**src/rtl/fpdiv_iter.sv**
```systemverilog
// Iterative binary16 divider: restoring division, one quotient bit per cycle, 14-cycle latency.
// Define FPDIV_EARLY_EXIT_EN to finish flushed requests (Inf/NaN/zero/denormal operands) early.
module fpdiv_iter (
    input  logic        clk_i,
    input  logic        rst_i,
    input  logic        start_i,
    input  logic [15:0] opA_i,
    input  logic [15:0] opB_i,
    output logic        busy_o,
    output logic        done_o,
    output logic [15:0] DIV_o
);

    typedef enum logic [1:0] {StIdle, StDiv, StRound} state_e;

    state_e      state_q, state_d;
    logic [3:0]  cnt_q;
    logic [11:0] rem_q;
    logic [12:0] q_q;
    logic [10:0] mb_q;
    logic [4:0]  ea_q, eb_q;
    logic        sign_q, flush_q, done_q;
    logic [15:0] div_q;

    logic        accept, op_flush;
    logic        ge;
    logic [11:0] diff, rem_next;
    logic        norm, guard, carry, underflow, overflow;
    logic [9:0]  mant_raw;
    logic [10:0] mant_rnd;
    logic [6:0]  exp_v;
    logic [15:0] result;

    // A start during the done cycle is still treated as busy and dropped.
    assign accept   = (state_q == StIdle) && start_i && !done_q;
    assign op_flush = (&opA_i[14:10]) || (~|opA_i[14:10]) ||
                      (&opB_i[14:10]) || (~|opB_i[14:10]);

    assign ge       = rem_q >= {1'b0, mb_q};
    assign diff     = ge ? (rem_q - {1'b0, mb_q}) : rem_q;
    assign rem_next = {diff[10:0], 1'b0};

    always_comb begin
        norm     = q_q[12];
        mant_raw = norm ? q_q[11:2] : q_q[10:1];
        guard    = norm ? q_q[1] : q_q[0];
        mant_rnd = {1'b0, mant_raw} + {10'd0, guard};
        carry    = mant_rnd[10];
        // 7-bit two's complement exponent; range stays within -15..45.
        exp_v     = {2'b00, ea_q} - {2'b00, eb_q} + 7'd15 - {6'd0, ~norm} + {6'd0, carry};
        underflow = exp_v[6] || (exp_v == 7'd0);
        overflow  = !exp_v[6] && (exp_v >= 7'd31);
        if (flush_q || underflow || overflow) begin
            result = 16'h0000;
        end else begin
            result = {sign_q, exp_v[4:0], mant_rnd[9:0]};
        end
    end

    always_ff @(posedge clk_i or posedge rst_i) begin
        if (rst_i) begin
            state_q <= StIdle;
        end else begin
            state_q <= state_d;
        end
    end

    always_comb begin
        state_d = state_q;
        unique case (state_q)
            StIdle: begin
                if (accept) begin
`ifdef FPDIV_EARLY_EXIT_EN
                    state_d = op_flush ? StRound : StDiv;
`else
                    state_d = StDiv;
`endif
                end
            end
            StDiv:   if (cnt_q == 4'd12) state_d = StRound;
            StRound: if (cnt_q == 4'd13) state_d = StIdle;
            default: state_d = StIdle;
        endcase
    end

    always_comb begin
        busy_o = (state_q != StIdle) || done_q;
        done_o = done_q;
        DIV_o  = div_q;
    end

    always_ff @(posedge clk_i or posedge rst_i) begin
        if (rst_i) begin
            cnt_q   <= 4'd0;
            rem_q   <= 12'd0;
            q_q     <= 13'd0;
            mb_q    <= 11'd0;
            ea_q    <= 5'd0;
            eb_q    <= 5'd0;
            sign_q  <= 1'b0;
            flush_q <= 1'b0;
            done_q  <= 1'b0;
            div_q   <= 16'h0000;
        end else begin
            done_q <= 1'b0;
            if (accept) begin
                rem_q   <= {2'b01, opA_i[9:0]};
                mb_q    <= {1'b1, opB_i[9:0]};
                ea_q    <= opA_i[14:10];
                eb_q    <= opB_i[14:10];
                sign_q  <= opA_i[15] ^ opB_i[15];
                flush_q <= op_flush;
                q_q     <= 13'd0;
`ifdef FPDIV_EARLY_EXIT_EN
                // Entering ROUND one count early gives it the same two-step exit.
                cnt_q   <= op_flush ? 4'd12 : 4'd0;
`else
                cnt_q   <= 4'd0;
`endif
            end else if (state_q == StDiv) begin
                rem_q <= rem_next;
                q_q   <= {q_q[11:0], ge};
                cnt_q <= cnt_q + 4'd1;
            end else if (state_q == StRound) begin
                if (cnt_q == 4'd13) begin
                    done_q <= 1'b1;
                    div_q  <= result;
                    cnt_q  <= 4'd0;
                end else begin
                    cnt_q <= cnt_q + 4'd1;
                end
            end
        end
    end

endmodule

```
**config.mk**
```make
export PLATFORM = ihp-sg13g2
export DESIGN_NAME = fpdiv_iter
export DESIGN_NICKNAME = d
export VERILOG_FILES = /design/src/rtl/fpdiv_iter.sv
export SDC_FILE = /design/constraint.sdc
export NUM_CORES = 1
export LEC_CHECK = 0
export ABC_AREA = 1
export BUFFER_PORTS_ARGS = -buffer_cell sg13g2_buf_2
export CAP_MARGIN = 5
export CORE_UTILIZATION = 60
export CTS_BUF_LIST = sg13g2_buf_8
export DETAILED_ROUTE_END_ITERATION = 10
export MAX_ROUTING_LAYER = Metal4
export PLACE_DENSITY = 0.84
export SYNTH_ARGS = -nofsm -noshare
export SYNTH_HDL_FRONTEND = slang
export SYNTH_SLANG_ARGS = --single-unit
```
**constraint.sdc**
```tcl
create_clock -name clk_i -period 2.3 [get_ports clk_i]
set_input_delay 0.115 -clock clk_i [delete_from_list [all_inputs] [get_ports clk_i]]
set_output_delay 0.115 -clock clk_i [all_outputs]
set_load 0.01 [all_outputs]
```
### Word-level counts from Yosys, hierarchy flattened

Cells that the tools add are included.

* $add $sub $neg: 7
* magnitude comparators: 2
* equality and inequality tests: 7
* muxes and demuxes: 20
* bitwise operators: 4
* reductions and logical operators: 25

Operators with widths (number)
* $mux 13: 2
* $mux 12: 2
* $mux 16: 1
* $mux 4: 4
* $ge 12x11->1: 1
* $add 10x1->11: 1
* $mux 11: 1
* $sub 11x11->11: 1
* $mux 10: 1
* $reduce_and 5->1: 2
* $reduce_or 5->1: 2
* $eq 4x4->1 const B: 2
* $add 6x5->7 const B: 1
* $add 7x1->7: 1
* $ge 7x5->1 const B: 1
* $logic_not 7->1: 1
* $logic_or 1x1->1: 7
* $sub 7x1->7: 1
* $mux 2: 3
* $ne 2x2->1 const B: 3
* $pmux 2 s3: 1
* $sub 5x5->6: 1
* $mux 1: 5
* $add 4x1->4 const B: 1
* 11 further kinds: 19

* register bits: 71
* input bits: 35
* output and inout port bits: 18
* logic and storage cells: 76

### Depth between registers and ports, before layout

Gate-level depths: netlist (run 1).

* word-level depth: 9
* gate-level depth with buffers: 20

### Least setup slack after synthesis (run 1)

OpenSTA, ideal clock, no wires.

* kind: reg-to-reg
* from: reg q_q[12]
* to: reg div_q[1], in the netlist DIV_o[1]
* library setup time: 0.120 ns
* arrival: 1.736 ns
* path slack: 0.444 ns
* cell stages (with the launch flop): 21
* buffers on the path: 2
* clock period less this slack: 1.856 ns
* path through: dfrbpq_1 > buf_16 > nand2_2 > nand2_2 > nand2_2 > nor3_2 > nand4_1 > nor3_2 > nand3_1 > inv_1 > nand2_2 > nand2_1 > nand2_2 > nand2_2 > nor2b_1 > nand2_1 > nor2_2 > nand2_2 > buf_8 > nand4_1 > nand2_1

* longest elaborated chain between the ends: 8
* elaborated cells on any way between the ends: 14
* classes of those cells: add/sub: 3; order compare: 1; mux: 3; bitwise: 1; reduce/logical: 6

RTL lines
* from (decl): RTL line 19 `logic [12:0] q_q;`
* from (signal assigned): RTL line 122 `q_q <= {q_q[11:0], ge};`
* branches (longest 7 deep; another with $add 10x1->11)
* $mux 16 *: RTL line 53 `if (flush_q || underflow || overflow) begin`
* to (signal assigned): RTL line 127 `div_q <= result;`
* to (decl): RTL line 23 `logic [15:0] div_q;`

Every way passes the cells marked *.
A chain may end at the register's enable or synchronous reset.

### Final worst setup path (run 1)

* from: reg q_q[12]
* to: reg div_q[3], in the netlist DIV_o[3]

The elaborated chain is that of the path after synthesis.

==> flow_metrics.py, run 1 <==
metrics = {
    "synth": {
        "avgSynthCellArea_sq_um": 14.6,
        "ys_seq_elements": 71,
        "syn_nets": 541,
        "postSynthCellCount": 506,
        "syn_area_sq_um": 7370,
        "yosysSeqAreaShare": 0.472,
        "yosys_warnings": 1,
        "synth_cell_types": 30,
    },
    "grt": {
        "grt_pass1_wl_mm": 20.4,
        "grt_pass1_vias": 3512,
        "antenna_found_initial": 0,
        "grt_busiest_layer": "Metal2",
        "grt_use_total": 0.114,
        "overflow": 0,
        "use_metal3": 0.118,
        "grt.metal2_usage": 0.222,
        "grt_max_degree": 17,
        "grt_util_metal4": 0,
    },
    "setup_path": {
        "cp_data_required_time_ns": 2.40,
        "arrival_ns": 2.30,
        "path_max_fanout": 8,
        "r2r_cells": 18,
        "end_kind": "register",
        "crit_path_start_kind": "register",
        "path_class": "reg -> reg",
    },
    "flow_run": {
        "cap_violations": 0,
    },
    "drt": {
        "ant_nets": 0,
        "drt_first_pass_iters": 4,
        "routedWlPerCell_microns": 20.4,
        "drt_first_iter_violations": 249,
        "drt-total-wl_mm": 12.3,
        "vias_per_cell": 5.88,
        "vias": 3564,
        "drcViolationCount": 0,
    },
    "min_path": {
        "hold_depth": 3,
        "hold_class": "in -> reg",
    },
    "sta": {
        "fin_hold_ws_ns": 0.0584,
        "fin_skew_ns": 0.00464,
        "fin_crit_sh": 0.957,
        "final_max_slew_viol_count": 0,
        "fin_crit_ns": 2.20,
        "hold_violations": 0,
        "fmax_mhz": 454,
        "final.setup.tns_ns": 0,
        "tightest_slew_ns": 0.312,
        "drv_fanout": 1,
        "maxSlewHeadroom": 0.876,
        "finalSetupViolCount": 0,
    },
    "clock_network": {
        "cts-root-buf": "buf_8",
        "numCtsBuffers": 17,
        "cts_tree": "built",
        "cts.sinks": 71,
        "clk_pin_slew_ns": 0.03,
        "clk_path_buf_depth": 2,
        "h-tree-depth": 4,
        "clk_latency_ns": 0.22,
        "hold_buffers": 0,
    },
    "power_and_ir_drop": {
        "intPower_mw": 3.91,
        "powerDensity_nw_per_um2": 709,
        "power_leakage_nw": 258,
        "switching_power_mw": 2.03,
        "swShare": 0.342,
        "seqPwrFrac": 0.433,
        "clkPwrFrac": 0.148,
        "ir_drop_v": 0.0110,
        "combPwrFrac": 0.419,
    },
    "placement": {
        "hpwl_mm": 9.64,
        "gp_congestion": 0.604,
        "place_area_sq_um": 7890,
        "placed_cells": 576,
        "port_buffers": 52,
    },
    "layout": {
        "final_common_cell": "nand2_1",
        "layout.cells.non_filler": 606,
        "drive_gt1_frac": 0.150,
        "diodes": 0,
        "final_core_util": 0.717,
        "syn2layout_area_growth_pct": 13.7,
        "finalNetCount": 634,
        "layout_common_cells": "nand2_1 (108), dfrbpq_1 (70), inv_1 (67)",
        "final_area_sq_um": 8380,
    },
    "die": {
        "tap_cells": 0,
        "pin_count": 53,
        "initial_core_util": 0.631,
        "coreArea_sq_um": 11700,
        "die-area_sq_um": 21300,
        "die_x_microns": 146,
        "die_h_microns": 146,
        "num_rows": 28,
    },
    "outcome": {
        "status": "complete, but fails checks",
        "violations": "max-fanout violations",
    },
}
through the flow:
stage	power, mW	worst slack, ns
finish	5.94	0.0979
global route	6.39	-0.0276
CTS	5.94	0.0810
detailed placement	5.04	0.0928
global placement	4.91	0.211
floorplan	4.62	0.444
registers in the layout, indices dropped and copies added, names as in the netlist:
signal and cells:
flush_q 1, mb_q 11, done_o 1, DIV_o 16, ea_q 5, q_q 13
sign_q 1, state_q 2, cnt_q 4, eb_q 5, rem_q 12
worst max-delay path: stages (launching register included):
cell      delay (ns)
dfrbpq_2        0.24
buf_2           0.13
o21ai_1         0.11
nor3_2          0.17
nand4_1         0.23
nor3_2          0.18
nand3_1         0.15
inv_1           0.08
nand2_2         0.06
nand2_1         0.05
nand2_2         0.05
nand2_2         0.04
nor2b_1         0.10
nand2_1         0.07
nor2_2          0.06
nand2_2         0.09
buf_2           0.14
nand4_1         0.07
nand2_1         0.05
power by group through the flow:
stage	registers (mW)	logic, mW	clock network [mW]
2_1_floorplan	2.53	2.09	0
3_3_place_gp	2.57	2.35	0
3_5_place_dp	2.58	2.45	0
4_1_cts	2.57	2.47	0.901
5_1_grt	2.61	2.82	0.956
6_report	2.57	2.49	0.880
cell families (layout without fill, tap and decap cells):
kind of cell | Yosys count | count (layout) | synth area share
simple gates | 227 | 227 | 0.256
compound gates | 93 | 93 | 0.120
buf+inv | 78 | 178 | 0.0743
flops | 71 | 71 | 0.472
xor+xnor | 28 | 28 | 0.0551
mux | 9 | 9 | 0.0222
timing repair:
item | CTS | global route
resized for setup | 0 | 3
setup buffers | 0 | 4
setup endpoints to repair | 0 | 10
metal layers:
| layer | share of wire | routed length, microns |
|---|---|---|
| Metal4 | 0.030 | 376 |
| Metal2 | 0.57 | 6970 |
| Metal5 | 0 | 0 |
| Metal3 | 0.40 | 4990 |
worst paths after layout:
check	from	end	slack, ns
worst min register to register	DIV_o[10]	DIV_o[10]	0.29
max in group asynchronous	rst_i	DIV_o[4]	1.42
worst max-delay path	q_q[12]	DIV_o[3]	0.1
worst max register to register	q_q[12]	DIV_o[3]	0.1
worst min-delay path	opB_i[6]	mb_q[6]	0.06
min in group asynchronous	rst_i	eb_q[0]	0.23
cell usage after synthesis:
cell type,count,share of area
dfrbpq_1,71,0.47
a21oi_2,1,0.0020
buf_1,12,0.012
o21ai_1,61,0.075
xor2_1,11,0.022
a22oi_1,12,0.018
nand2_2,11,0.016
nand3_1,21,0.026
inv_4,1,0.0015
buf_16,1,0.0062
buf_8,2,0.0064
buf_4,1,0.0020
a221oi_1,1,0.0020
buf_2,3,0.0037
nor2_1,29,0.029
nor4_1,2,0.0030
nand2b_1,10,0.012
nor2b_1,11,0.014
nand3b_1,1,0.0017
mux2_1,9,0.022
xnor2_1,17,0.033
nor2_2,2,0.0030
and2_1,1,0.0012
a21oi_1,15,0.018
nor3_2,2,0.0044
a21o_1,3,0.0052
nor3_1,11,0.014
nand4_1,18,0.027
nand2_1,108,0.11
inv_1,58,0.043
layout make-up:
class / instances / area, sq um
clock inverters: 9 / 49.0
multi-input cells: 357 / 3350
fillers: 542 / 3310
inverters: 59 / 327
flip-flops and latches: 71 / 3480
repair buffers: 93 / 777
clock buffers: 17 / 401
Note: power is estimated with default switching activity, not from simulation.
==> inputs of run 2 (changes only) <==
- BUFFER_PORTS_ARGS: -buffer_cell sg13g2_buf_2 -> unset
- CORE_MARGIN: unset -> 20
- CORE_UTILIZATION: 60 -> 64
- DONT_BUFFER_PORTS: unset -> 1
- PLACE_DENSITY: 0.84 -> 0.83
- RECOVER_POWER: unset -> 100
==> run 2 against run 1 <==
The flow still finishes with violations (max-fanout violations). Worst setup slack improved by 0.040 ns. Global-route usage is 0.57 points higher. Flip-flop and latch count stayed put. First-iteration DRC count decreased by 16%. Critical endpoint is now DIV_o[2]. Largest power group unchanged. Highest routed layer unchanged.
==> flow_metrics.py, run 2 (synthesis gave the netlist of run 1 again) <==
metrics = {
    "outcome": {
        "status": "complete, but fails checks",
        "violations": "max-fanout violations",
    },
    "clock_network": {
        "clk_pin_slew_ns": 0.03,
        "numCtsBuffers": 17,
        "clk_latency_ns": 0.23,
        "h-tree-depth": 4,
        "cts.sinks": 71,
        "clk_path_buf_depth": 2,
        "cts_tree": "built",
        "cts-root-buf": "buf_8",
    },
    "setup_path": {
        "max_stage_delay_ns": 0.22,
        "worst-path-buf-inv": 3,
        "path_max_fanout": 8,
        "crit_slowest_cell": "dfrbpq_2",
        "crit_path_start_kind": "register",
        "cp_top_family": "simple AND/OR/NAND/NOR gates",
        "cp_data_required_time_ns": 2.40,
        "end_kind": "register",
        "worstPathCellList": "inv_4, nand2_1, nand2_1, nand2_2, nor3_2, nand4_1, nor3_2, nand3_1, inv_1, nand2_2, nand2_1, nand2_2, nand2_2, nor2b_1, nand2_1, nor2_2, nand2_2, buf_2, nand4_1, nand2_1",
        "arrival_ns": 2.26,
        "path_class": "reg -> reg",
    },
    "die": {
        "coreArea_sq_um": 10900,
        "die-area_sq_um": 21700,
        "die_h_microns": 147,
        "initial_core_util": 0.675,
        "pin_count": 53,
        "num_rows": 27,
        "die_x_microns": 147,
        "tap_cells": 0,
    },
    "placement": {
        "port_buffers": 0,
        "hpwl_mm": 10.0,
        "placed_cells": 524,
        "gp_congestion": 0.619,
    },
    "layout": {
        "layout_common_cells": "nand2_1 (108), dfrbpq_1 (70), inv_1 (67)",
        "finalNetCount": 596,
        "largest_reg_flops": 16,
        "diodes": 0,
        "seqCellArea_sq_um": 3480,
        "final_core_util": 0.742,
        "layout.cells.non_filler": 568,
        "multiInputGateArea_sq_um": 3350,
        "drive_gt1_frac": 0.0687,
        "syn2layout_area_growth_pct": 9.94,
        "final_common_cell": "nand2_1",
        "fill_cells": 500,
    },
    "drt": {
        "vias": 3524,
        "drt_first_pass_iters": 4,
        "routedWlPerCell_microns": 23.5,
        "drcViolationCount": 0,
        "drt-total-wl_mm": 13.4,
        "ant_nets": 0,
        "drt_first_iter_violations": 209,
        "vias_per_cell": 6.20,
    },
    "sta": {
        "maxSlewHeadroom": 0.860,
        "fmax_mhz": 463,
        "fin_skew_ns": 0.00604,
        "fin_crit_sh": 0.940,
        "finalSetupViolCount": 0,
        "tightest_slew_ns": 0.352,
        "final_max_slew_viol_count": 0,
        "fin_crit_ns": 2.16,
        "hold_violations": 0,
        "drv_fanout": 1,
    },
    "min_path": {
        "hold_class": "in -> reg",
    },
    "power_and_ir_drop": {
        "seqPwrFrac": 0.430,
        "switching_power_mw": 2.11,
        "combPwrFrac": 0.421,
        "intPower_mw": 3.92,
        "powerDensity_nw_per_um2": 744,
        "clkPwrFrac": 0.149,
        "swShare": 0.350,
        "ir_drop_v": 0.0141,
        "finalPower_mw": 6.03,
        "power_leakage_nw": 221,
    },
    "grt": {
        "grt_busiest_layer": "Metal2",
        "grt_pass1_vias": 3496,
        "grt_util_metal4": 0.00193,
        "use_metal3": 0.123,
        "grt.metal2_usage": 0.232,
        "grt_max_degree": 17,
        "grt_use_total": 0.120,
        "overflow": 0,
        "antenna_found_initial": 0,
        "grt_pass1_wl_mm": 21.3,
    },
    "flow_run": {
        "cap_violations": 0,
    },
}
[run 2: cell types whose count changed in the layout (fill, tap and decap cells not counted)]
cell,change
buf_2,-53
dlygate4sd3_1,+10
buf_1,+4
buf_4,+1
[run 2: final timing paths]
check                             to  cells after the start       from  slack [ns]
setup / recovery            DIV_o[2]                     20    q_q[12]        0.14
hold / removal               eb_q[1]                      2  opB_i[11]       0.008
setup reg to reg            DIV_o[2]                     20    q_q[12]        0.14
hold reg to reg            rem_q[11]                      2  rem_q[11]        0.31
max in group asynchronous     q_q[0]                      4      rst_i        1.38
min in group asynchronous   DIV_o[0]                      1      rst_i        0.21
[run 2: area by class of cell]
cell class              instances  share of cell area
clock buffers                  17              0.0495
repair buffers                 55              0.0620
inverters                      59              0.0403
flip-flops and latches         71               0.429
multi-input cells             357               0.413
clock inverters                 9             0.00604
[run 2: timing repair]
action	CTS	global route
setup buffers	0	8
resized for setup	0	5
endpoints found under the setup margin	0	10
hold buffers	9	1
endpoints found under the hold margin	9	1
[run 2: power groups by stage]
stage | sequential [mW] | combinational [mW] | clock (mW)
finish | 2.59 | 2.54 | 0.901
global route | 2.63 | 2.82 | 0.959
CTS | 2.59 | 2.44 | 0.915
global placement | 2.59 | 2.29 | 0
floorplan | 2.53 | 2.09 | 0
detailed placement | 2.61 | 2.40 | 0
[run 2: layer usage]
layer   routed length, microns  vias to the layer above
Metal1                       -                     1833
Metal2                    7370                     1599
Metal3                    5550                       92
Metal4                     437                        0
Metal5                       0                        -
[run 2: through the flow]
step	area (sq um)	setup WS, ns	TNS (ns)	hold slack, ns
5_1_grt	8100	-0.0187	-0.0518	0.00113
3_3_place_gp	7420	0.238	0	0.217
3_5_place_dp	7420	0.0823	0	0.221
6_report	8100	0.138	0	0.00839
4_1_cts	8020	0.0737	0	0.00163
2_1_floorplan	7370	0.444	0	0.214
